$ cat src/rtl/cache_stats_dump_sequencer.sv
// Walks the performance-counter select codes, captures each returned word and streams it to the host.
// Counting stays frozen for the whole walk so multi-word counters read back coherently.
module cache_stats_dump_sequencer #(
    parameter logic [31:0] CODE_MASK   = 32'h000F_BFFF,
    parameter int unsigned WAIT_CYCLES = 2
) (
    input  logic        clock_i,
    input  logic        reset_i,
    input  logic        start_i,
    input  logic        abort_i,
    input  logic        run_enable_i,
    output logic [31:0] comm_o,
    output logic [1:0]  select_o,
    input  logic [31:0] comm_i,
    output logic [31:0] word_o,
    output logic [4:0]  code_o,
    output logic        valid_o,
    input  logic        ready_i,
    output logic        busy_o,
    output logic        done_o,
    output logic [2:0]  state_o
);

    typedef enum logic [2:0] {
        S_IDLE    = 3'd0,
        S_FREEZE  = 3'd1,
        S_ADDR    = 3'd2,
        S_WAIT    = 3'd3,
        S_CAPTURE = 3'd4,
        S_PUSH    = 3'd5,
        S_RESTORE = 3'd6
    } state_t;

    // Only codes 0..19 exist in the bank; higher mask bits are dropped.
    localparam logic [31:0] EFF_MASK  = CODE_MASK & 32'h000F_FFFF;
    localparam logic [2:0]  WAIT_LOAD = 3'(WAIT_CYCLES - 1);
    localparam bit          SKIP_WAIT = (WAIT_CYCLES <= 1);

    // Returns {found, code}: lowest enabled code at or above lo; lo = 32 means none left.
    function automatic logic [5:0] find_code(input logic [31:0] mask, input logic [5:0] lo);
        logic [5:0] r;
        r = '0;
        for (int i = 31; i >= 0; i--) begin
            if (mask[i] && (6'(i) >= lo)) r = {1'b1, 5'(i)};
        end
        return r;
    endfunction

    state_t     state_q, state_d;
    logic [4:0] ptr_q;
    logic [2:0] wait_q;
    logic       aborted_q;
    logic [5:0] first_hit, next_hit;
    logic       abort_hit;

    assign first_hit = find_code(EFF_MASK, 6'd0);
    assign next_hit  = find_code(EFF_MASK, {1'b0, ptr_q} + 6'd1);
    assign abort_hit = abort_i && (state_q != S_IDLE) && (state_q != S_RESTORE);

    assign busy_o   = (state_q != S_IDLE);
    assign select_o = 2'b00;
    assign state_o  = state_q;

    always_ff @(posedge clock_i or posedge reset_i) begin
        if (reset_i) state_q <= S_IDLE;
        else         state_q <= state_d;
    end

    always_comb begin
        state_d = state_q;
        case (state_q)
            S_IDLE:    if (start_i) state_d = S_FREEZE;
            S_FREEZE:  state_d = first_hit[5] ? S_ADDR : S_RESTORE;
            S_ADDR:    state_d = SKIP_WAIT ? S_CAPTURE : S_WAIT;
            S_WAIT:    if (wait_q <= 3'd1) state_d = S_CAPTURE;
            S_CAPTURE: state_d = S_PUSH;
            S_PUSH:    if (ready_i) state_d = next_hit[5] ? S_ADDR : S_RESTORE;
            S_RESTORE: state_d = S_IDLE;
            default:   state_d = S_IDLE;
        endcase
        if (abort_hit) state_d = S_RESTORE;
    end

    // Host port: a word transfers on any rising edge with valid_o & ready_i; once raised,
    // valid_o and word_o/code_o hold until that edge, dropping early only on abort or reset.
    always_ff @(posedge clock_i or posedge reset_i) begin
        if (reset_i) begin
            comm_o    <= '0;
            word_o    <= '0;
            code_o    <= '0;
            valid_o   <= 1'b0;
            done_o    <= 1'b0;
            ptr_q     <= '0;
            wait_q    <= '0;
            aborted_q <= 1'b0;
        end else begin
            done_o <= 1'b0;
            case (state_q)
                // Count enable drops on the accepting edge so it is low for all of busy.
                S_IDLE:    comm_o <= {7'b0, run_enable_i & ~start_i, 24'b0};
                S_FREEZE: begin
                    ptr_q     <= first_hit[4:0];
                    aborted_q <= 1'b0;
                end
                S_ADDR: begin
                    comm_o[4:0] <= ptr_q;
                    wait_q      <= WAIT_LOAD;
                end
                S_WAIT:    wait_q <= wait_q - 3'd1;
                S_CAPTURE: begin
                    word_o  <= comm_i;
                    code_o  <= ptr_q;
                    valid_o <= 1'b1;
                end
                S_PUSH: begin
                    if (ready_i) begin
                        valid_o <= 1'b0;
                        ptr_q   <= next_hit[4:0];
                    end
                end
                S_RESTORE: begin
                    comm_o    <= {7'b0, run_enable_i, 24'b0};
                    done_o    <= ~aborted_q & ~abort_i;
                    aborted_q <= 1'b0;
                end
                default: ;
            endcase
            if (abort_hit) begin
                valid_o   <= 1'b0;
                aborted_q <= 1'b1;
            end
        end
    end

endmodule

$ cat config.mk
export PLATFORM = ihp-sg13g2
export DESIGN_NAME = cache_stats_dump_sequencer
export DESIGN_NICKNAME = d
export VERILOG_FILES = /design/src/rtl/cache_stats_dump_sequencer.sv
export SDC_FILE = /design/constraint.sdc
export NUM_CORES = 1
export LEC_CHECK = 0
export ABC_AREA = 0
export ABC_CLOCK_PERIOD_IN_PS = 2300
export BUFFER_PORTS_ARGS = -buffer_cell sg13g2_buf_4
export CORE_UTILIZATION = 40
export CTS_CLUSTER_SIZE = 8
export DETAILED_ROUTE_END_ITERATION = 16
export PLACE_DENSITY = 0.68
export SYNTH_ARGS = -nofsm -noshare
export SYNTH_HDL_FRONTEND = slang
export SYNTH_SLANG_ARGS = --single-unit
$ cat constraint.sdc
create_clock -name clock_i -period 2.3 [get_ports clock_i]
set_input_delay 0.46 -clock clock_i [delete_from_list [all_inputs] [get_ports clock_i]]
set_output_delay 0.46 -clock clock_i [all_outputs]
set_load 0.02 [all_outputs]
==> results of run 1 <==
==> sequential cells by signal (all words and copies together) (netlist names) <==
| name | flops |
|---|---|
| state_o | 3 |
| aborted_q | 1 |
| code_o | 5 |
| ptr_q | 5 |
| comm_o | 6 |
| wait_q | 3 |
| word_o | 32 |
| done_o | 1 |
| valid_o | 1 |
==> critical path: stages, from the launching register on <==
cell and delay, ns:
dfrbpq_1 0.21, buf_1 0.17, buf_1 0.17, buf_4 0.13
==> logic make-up (layout without fill, tap and decap cells) <==
logic type	after synthesis	in the layout	synth area share (%)
other cells	1	28	0.1516
simple gates	50	50	9.212
buf+inv	50	143	8.719
flops	57	57	58.34
compound gates	42	42	9.169
mux	38	38	14.41
==> final timing paths <==
check                                       startpoint                     end  slack (ns)  depth (start not counted)
worst min-delay path             comm_o[4]$_DFFE_PP0P_   comm_o[4]$_DFFE_PP0P_        0.31                          2
worst max-delay path            state_o[2]$_DFFE_PP0P_              state_o[2]        0.83                          3
max in group asynchronous                      reset_i   word_o[6]$_DFFE_PP0P_        1.31                          4
min in group asynchronous                      reset_i  word_o[17]$_DFFE_PP0P_        0.47                          2
worst max register to register  state_o[0]$_DFFE_PP0P_  word_o[13]$_DFFE_PP0P_        1.00                          5
worst min register to register   comm_o[4]$_DFFE_PP0P_   comm_o[4]$_DFFE_PP0P_        0.31                          2
==> through the flow <==
| stage | cell area (µm²) | utilization, % | setup slack [ns] | instances | hold slack, ns |
|---|---|---|---|---|---|
| after global placement | 6031 | 52.30 | 0.9746 | 334 | 0.2969 |
| after floorplan | 4982 | - | 0.6329 | 265 | 0.2987 |
| after global routing | 6461 | 56.03 | 0.7327 | 358 | 0.2976 |
| final | 6461 | 56.03 | 0.8294 | 358 | 0.3071 |
| after CTS | 6461 | 56.03 | 0.8331 | 358 | 0.3094 |
| after detailed placement | 6031 | 52.30 | 0.9475 | 334 | 0.3011 |
==> routing by layer <==
| metal | track usage [%] | vias to the layer above | wire length, µm |
|---|---|---|---|
| Metal5 | 0 | - | 0 |
| Metal2 | 16.08 | 868 | 4765 |
| Metal4 | 0 | 0 | 123 |
| Metal1 | - | 1041 | - |
| Metal3 | 10.66 | 23 | 4575 |
==> power groups by stage <==
stage | logic [mW] | registers (mW) | clock network, mW
after floorplan | 0.699 | 2.23 | 0
after global placement | 1.39 | 2.08 | 0
after detailed placement | 1.42 | 2.08 | 0
after CTS | 1.42 | 2.07 | 0.831
after global routing | 1.52 | 2.11 | 0.882
final | 1.40 | 2.06 | 0.817
==> layout by cell type, fill, tap and decap left out, types with 2 or more instances in the layout <==
| master | n |
|---|---|
| buf_4 | 87 |
| dfrbpq_1 | 57 |
| mux2_1 | 38 |
| tielo | 28 |
| buf_1 | 21 |
| o21ai_1 | 19 |
| inv_1 | 19 |
| buf_8 | 16 |
| nand2_1 | 11 |
| nor2_1 | 8 |
| a21o_1 | 7 |
| a21oi_1 | 6 |
| a22oi_1 | 6 |
| nand2b_1 | 6 |
| nor2b_1 | 5 |
| a221oi_1 | 4 |
| or2_1 | 4 |
| nor4_1 | 4 |
| and2_1 | 3 |
| nand3_1 | 3 |
| nor3_1 | 2 |
==> final cells by class <==
class	instances	area share, %
sequential	57	43.22
multi-input combinational	130	24.29
timing repair buffer	107	21.68
clock buffer	17	6.066
tie	28	3.145
inverter	12	1.011
clock inverter	7	0.5897
==> flow_summary.toml, run 1 <==
[sta]
layout_min_cycle_time_ns = 1.471
max_slew_margin_pct = 86.07
drv_slew = 0
setup_viol = 0
setup_tns_ns = 0
max_freq_mhz = 680.0
drv_fanout = 1
worstMarginPinSlew_ns = 0.3493
clock_skew_ns = 0.001928
rsz0062_at_grt = "false"
timing.final.crit_share_pct = 63.94
hold_viol = 0

[outcome]
status = "finished with violations"
failed_checks = "fanout limit"

[flow_run]
drv_cap = 0

[yosys]
synth_area_leaders = "dfrbpq_1, mux2_1, buf_1, o21ai_1, buf_8"
synth_commonest_cells = "dfrbpq_1, mux2_1, buf_1"
seq_area_frac_synth_pct = 58.34
syn_area_um2 = 4786
syn_inst = 238
synth_cell_type_count = 26
synth_seq_cells = 57
synth_flop_cell = "dfrbpq_1"
yosysMostFrequentCell = "dfrbpq_1"
yosys_warnings = 1
yosysTopAreaCell = "dfrbpq_1"
syn_area_per_cell_um2 = 20.11
synth_top_cell_area_share_pct = 58.34

[detailed_routing]
drtIter0Drc = 91
wl_per_cell_um = 26.44
dr_total_vias = 1932
antenna_left = 0
post_drt_via_cell_ratio = 5.397
drtPass1Iterations = 4
wirelength_um = 9464
drt_drc_violations_left = 0

[die]
rows = 28
io_pins = 115
start_util_pct = 41.50
n_tap_cell = 0
die_h_um = 144.4
core_um2 = 11530
die_area_um2 = 20850
die_w_um = 144.4

[cts]
cts_buffers = 17
cts_resized = 0
cts.htree.levels = 4
clkTransAtPathRegs_ns = 0.03
clockBufferDepth = 2
clk_latency_ns = 0.33
cts-hold-fix-buffers = 0
cts_sinks = 57
ctsRootBufferMaster = "buf_4"
tritoncts = "built"
cts_setup_buffers = 0

[layout]
final.fill_count = 602
drive_above_1_share_pct = 29.33
area_growth_pct = 34.99
multi_input_area_um2 = 1569
register_area_um2 = 2792
fin_nets = 391
insertedDiodeCount = 0

[hold_path]
hp-class = "register to register"

[pwr]
p_seq_share_pct = 48.2
vdd_drop_max_mv = 22.09
fin_total_pwr_mw = 4.280
p_switching_mw = 1.104
power.internal_mw = 3.176
p_clk_share_pct = 19.1
p_comb_share_pct = 32.7
netSwitchingFraction_pct = 25.79
power_density_nw_per_um2 = 662.5
p_leak_nw = 371.0

[global_route]
grt_pass1_vias = 2131
antenna_found_initial = 0
grt_pass1_wl_um = 14990
grt_max_degree = 17
globalRouteOverflowTotal = 0
grt_usage_pct = 6.525

[setup_path]
required_ns = 1.84
critPathKind = "register to primary output"
critPathLaunchType = "register"
crit_arrival_ns = 1.01
cp_max_fo = 8
cp-end-kind = "primary output"

[place]
gp_congestion = 0.5540
io_buffers = 86
dp_hpwl_um = 7665
No activity file was read; power rests on OpenSTA's default activity.
==> run 2: changes to the inputs <==
ABC_CLOCK_PERIOD_IN_PS = 1400   (was 2300)
clock period = 1.4 ns   (was 2.3 ns; I/O delays follow)
==> flow_summary.toml, run 2 (synthesis gave the netlist of run 1 again) <==
[detailed_routing]
top_layer_used = "Metal4"
wl_per_cell_um = 26.30
dr_total_vias = 1954
antenna_left = 0
drtIter0Drc = 106
wl_metal2_um = 4793
metal4WireLength_um = 172
wl_metal3_um = 4554
drtPass1Iterations = 4
drt_drc_violations_left = 0
wirelength_um = 9519
post_drt_via_cell_ratio = 5.398

[setup_path]
r2r_start = "state_o[1]$_DFFE_PP0P_"
crit_arrival_ns = 0.91
cp_max_fo = 8
required_ns = 1.12
cp-end-kind = "primary output"
critPathKind = "register to primary output"
regToRegSetupSlack_ns = 0.26
r2r_cells = 5
rr_endpoint = "word_o[2]$_DFFE_PP0P_"
critPathLaunchType = "register"

[die]
die_w_um = 144.4
start_util_pct = 41.50
io_pins = 115
die_area_um2 = 20850
rows = 28
core_um2 = 11530
die_h_um = 144.4
n_tap_cell = 0

[sta]
clock_skew_ns = 0.003285
setup_viol = 0
worstMarginPinSlew_ns = 0.3573
drv_slew = 0
hold_viol = 0
max_freq_mhz = 838.6
max_slew_margin_pct = 85.75
timing.final.crit_share_pct = 85.18
layout_min_cycle_time_ns = 1.192
drv_fanout = 1
rsz0062_at_grt = "false"
setup_tns_ns = 0
setup_ws_ns = 0.2075
holdWs_ns = 0.1422

[cts]
clk_latency_ns = 0.33
cts_buffers = 17
ctsRootBufferMaster = "buf_4"
cts_sinks = 57
cts_setup_buffers = 0
tritoncts = "built"
clkTransAtPathRegs_ns = 0.03
cts.htree.levels = 4
cts-hold-fix-buffers = 0
clockBufferDepth = 2
cts_resized = 0

[hold_path]
hp-class = "primary input to register"
holdCritStartpoint = "comm_i[7]"
hold_depth = 2
holdPathEnd = "word_o[7]$_DFFE_PP0P_"

[layout]
regMostFlops = "word_o"
area_growth_pct = 35.75
largest_reg_flops = 32
fin_nets = 395
final_core_util_pct = 56.34
top_regs = "word_o x32, comm_o x6"
final_cell_mix = "buf_4, dfrbpq_1, mux2_1"
stdcell_count = 362
final_area_um2 = 6497
drive_above_1_share_pct = 30.11
mostFrequentLayoutCell = "buf_4"
insertedDiodeCount = 0

[pwr]
fin_total_pwr_mw = 7.064
p_clk_share_pct = 19.1
netSwitchingFraction_pct = 25.95
p_leak_nw = 365.0
power.internal_mw = 5.230
p_comb_share_pct = 32.8
vdd_drop_max_mv = 8.151
p_seq_share_pct = 48.1
p_switching_mw = 1.833
power_density_nw_per_um2 = 1087

[flow_run]
drv_cap = 0

[global_route]
antenna_found_initial = 0
grt_pass1_vias = 2109
globalRouteOverflowTotal = 0
grt_usage_pct = 6.407
grt_pass1_wl_um = 14520
grt_max_degree = 17

[outcome]
status = "finished with violations"
failed_checks = "fanout limit"

[place]
gp_congestion = 0.5473
io_buffers = 86
dp_slack_ns = 0.2598
dp_hpwl_um = 7640
postPlaceCellArea_um2 = 6067
dpl.cell_count = 338
-- run 2: cell types whose count changed in the layout (fill, tap and decap cells not counted), sizes merged --
cell,delta
buf,+4
-- run 2: critical path, stage by stage (launching register included) --
cell	delay, ns
dfrbpq_1	0.25
buf_1	0.19
buf_4	0.15
-- run 2: power groups by stage --
stage	Sequential (mW)	Clock, mW	Combinational (mW)
after detailed placement	3.42	0	2.34
after floorplan	3.66	0	1.15
final	3.40	1.35	2.32
after global placement	3.40	0	2.32
after CTS	3.41	1.38	2.35
after global routing	3.46	1.46	2.52
-- run 2: final cells by class --
class	instances	area, µm²
Clock inverter	7	38.10
Sequential cell	57	2792
Timing Repair Buffer	111	1435
Clock buffer	17	391.9
Fill cell	613	5035
Tie cell	28	203.2
Inverter	12	67.13
Multi-Input combinational cell	130	1569
-- run 2: how the worst max path moves through the flow --
stage,start,endpoint,cells past startpoint,slack [ns]
after global placement,state_o[1]$_DFFE_PP0P_,word_o[11]$_DFFE_PP0P_,5,0.33
after CTS,state_o[2]$_DFFE_PP0P_,state_o[2],2,0.20
after detailed placement,state_o[1]$_DFFE_PP0P_,word_o[2]$_DFFE_PP0P_,5,0.26
after floorplan,reset_i,aborted_q$_DFFE_PP0P_,1,0.42
final,state_o[2]$_DFFE_PP0P_,state_o[2],2,0.21
after global routing,state_o[1]$_DFFE_PP0P_,word_o[11]$_DFFE_PP0P_,5,0.15
-- run 2: metal layers --
metal   GRT usage, %  up-vias
Metal5             0        -
Metal3         10.13       35
Metal4        0.1315        0
Metal1             -     1061
Metal2         16.10      858
==> run 3: changes to the inputs <==
ABC_AREA = default   (was 0)
BUFFER_PORTS_ARGS = -buffer_cell sg13g2_buf_1   (was -buffer_cell sg13g2_buf_4)
GPL_ROUTABILITY_DRIVEN = 1   (was default)
==> flow_summary.toml, run 3 (synthesis gave the netlist of run 1 again) <==
[outcome]
status = "finished with violations"
failed_checks = "fanout limit"

[die]
start_util_pct = 41.50
die_w_um = 144.4
rows = 28
die_area_um2 = 20850
n_tap_cell = 0
core_um2 = 11530
io_pins = 115
die_h_um = 144.4

[layout]
drive_above_1_share_pct = 6.964
regMostFlops = "word_o"
fin_nets = 392
mostFrequentLayoutCell = "buf_1"
stdcell_count = 359
top_regs = "word_o x32, comm_o x6"
largest_reg_flops = 32
area_growth_pct = 22.67
final_core_util_pct = 50.91
insertedDiodeCount = 0
final_cell_mix = "buf_1, dfrbpq_1, mux2_1"
final.fill_count = 637

[cts]
clockBufferDepth = 2
tritoncts = "built"
cts-hold-fix-buffers = 0
cts_resized = 0
cts_buffers = 17
ctsRootBufferMaster = "buf_4"
cts.htree.levels = 4
clk_latency_ns = 0.33
cts_setup_buffers = 0
clkTransAtPathRegs_ns = 0.03
cts_sinks = 57

[setup_path]
cp_max_fo = 7
critPathLaunchType = "register"
cp-end-kind = "primary output"
required_ns = 1.12
crit_arrival_ns = 1.02
critPathKind = "register to primary output"

[detailed_routing]
dr_total_vias = 1970
drt_drc_violations_left = 0
antenna_left = 0
wl_metal3_um = 4416
metal4WireLength_um = 141
drtPass1Iterations = 4
post_drt_via_cell_ratio = 5.487
wl_metal2_um = 4602
wirelength_um = 9160
drtIter0Drc = 113
wl_per_cell_um = 25.52

[place]
dp_hpwl_um = 7258
gp_congestion = 0.5466
dpl.cell_count = 335
io_buffers = 86

[global_route]
grt_max_degree = 17
grt_pass1_vias = 2132
globalRouteOverflowTotal = 0
antenna_found_initial = 0
grt_pass1_wl_um = 14350
grt_usage_pct = 6.236

[pwr]
power_density_nw_per_um2 = 1128
vdd_drop_max_mv = 16.43
p_leak_nw = 390.7

[sta]
layout_min_cycle_time_ns = 1.302
hold_viol = 0
drv_fanout = 1
setup_tns_ns = 0
rsz0062_at_grt = "false"
max_freq_mhz = 767.8
clock_skew_ns = 0.004632
setup_viol = 0
worstMarginPinSlew_ns = 0.3394
max_slew_margin_pct = 86.46
timing.final.crit_share_pct = 93.03
drv_slew = 0

[flow_run]
drv_cap = 0

[hold_path]
hp-class = "primary input to register"
run 3: path summary, 6_finish.rpt:
path / end / startpoint / slack [ns] / cells past startpoint
worst max-delay path: state_o[2] / state_o[2]$_DFFE_PP0P_ / 0.1 / 3
max in group asynchronous: word_o[30]$_DFFE_PP0P_ / reset_i / 0.74 / 4
worst min-delay path: word_o[26]$_DFFE_PP0P_ / comm_i[26] / 0.14 / 2
worst min register to register: comm_o[4]$_DFFE_PP0P_ / comm_o[4]$_DFFE_PP0P_ / 0.30 / 2
worst max register to register: word_o[19]$_DFFE_PP0P_ / state_o[0]$_DFFE_PP0P_ / 0.28 / 5
min in group asynchronous: comm_o[4]$_DFFE_PP0P_ / reset_i / 0.21 / 2
run 3: cell type report:
type	count	area, µm²	share of cell area [%]
Multi-Input combinational cell	130	1569	26.73
Sequential cell	57	2792	47.56
Inverter	12	67.13	1.143
Tie cell	28	203.2	3.461
Clock buffer	17	391.9	6.675
Clock inverter	7	38.10	0.6489
Timing Repair Buffer	108	809.2	13.78
run 3: per-stage QoR:
step	area (µm²)	hold WS (ns)	total power [mW]	worst slack, ns
floorplan	4984	0.2987	4.806	0.4209
global placement	5441	0.2734	5.268	0.3574
detailed placement	5441	0.2736	5.311	0.2963
CTS	5871	0.1244	6.689	0.09287
global route	5871	0.1086	6.980	0.03186
finish	5871	0.1400	6.621	0.09751
run 3: worst max-delay path, cell delays in order, from the launching register on:
cell	delay, ns
dfrbpq_1	0.25
buf_1	0.16
buf_1	0.14
buf_1	0.14
run 3: report_power, final:
part / total (mW) / internal [mW] / switching (mW)
combinational: 1.92 / 0.865 / 1.05
sequential: 3.35 / 3.11 / 0.245
clock: 1.35 / 0.873 / 0.479
total: 6.62 / 4.85 / 1.78
run 3: metal layers:
layer,global-route usage [%],vias to the layer above,part of all wire [%]
Metal5,0,-,0
Metal1,-,1048,-
Metal4,0.02191,0,1.5
Metal3,10.38,33,48
Metal2,15.10,889,50
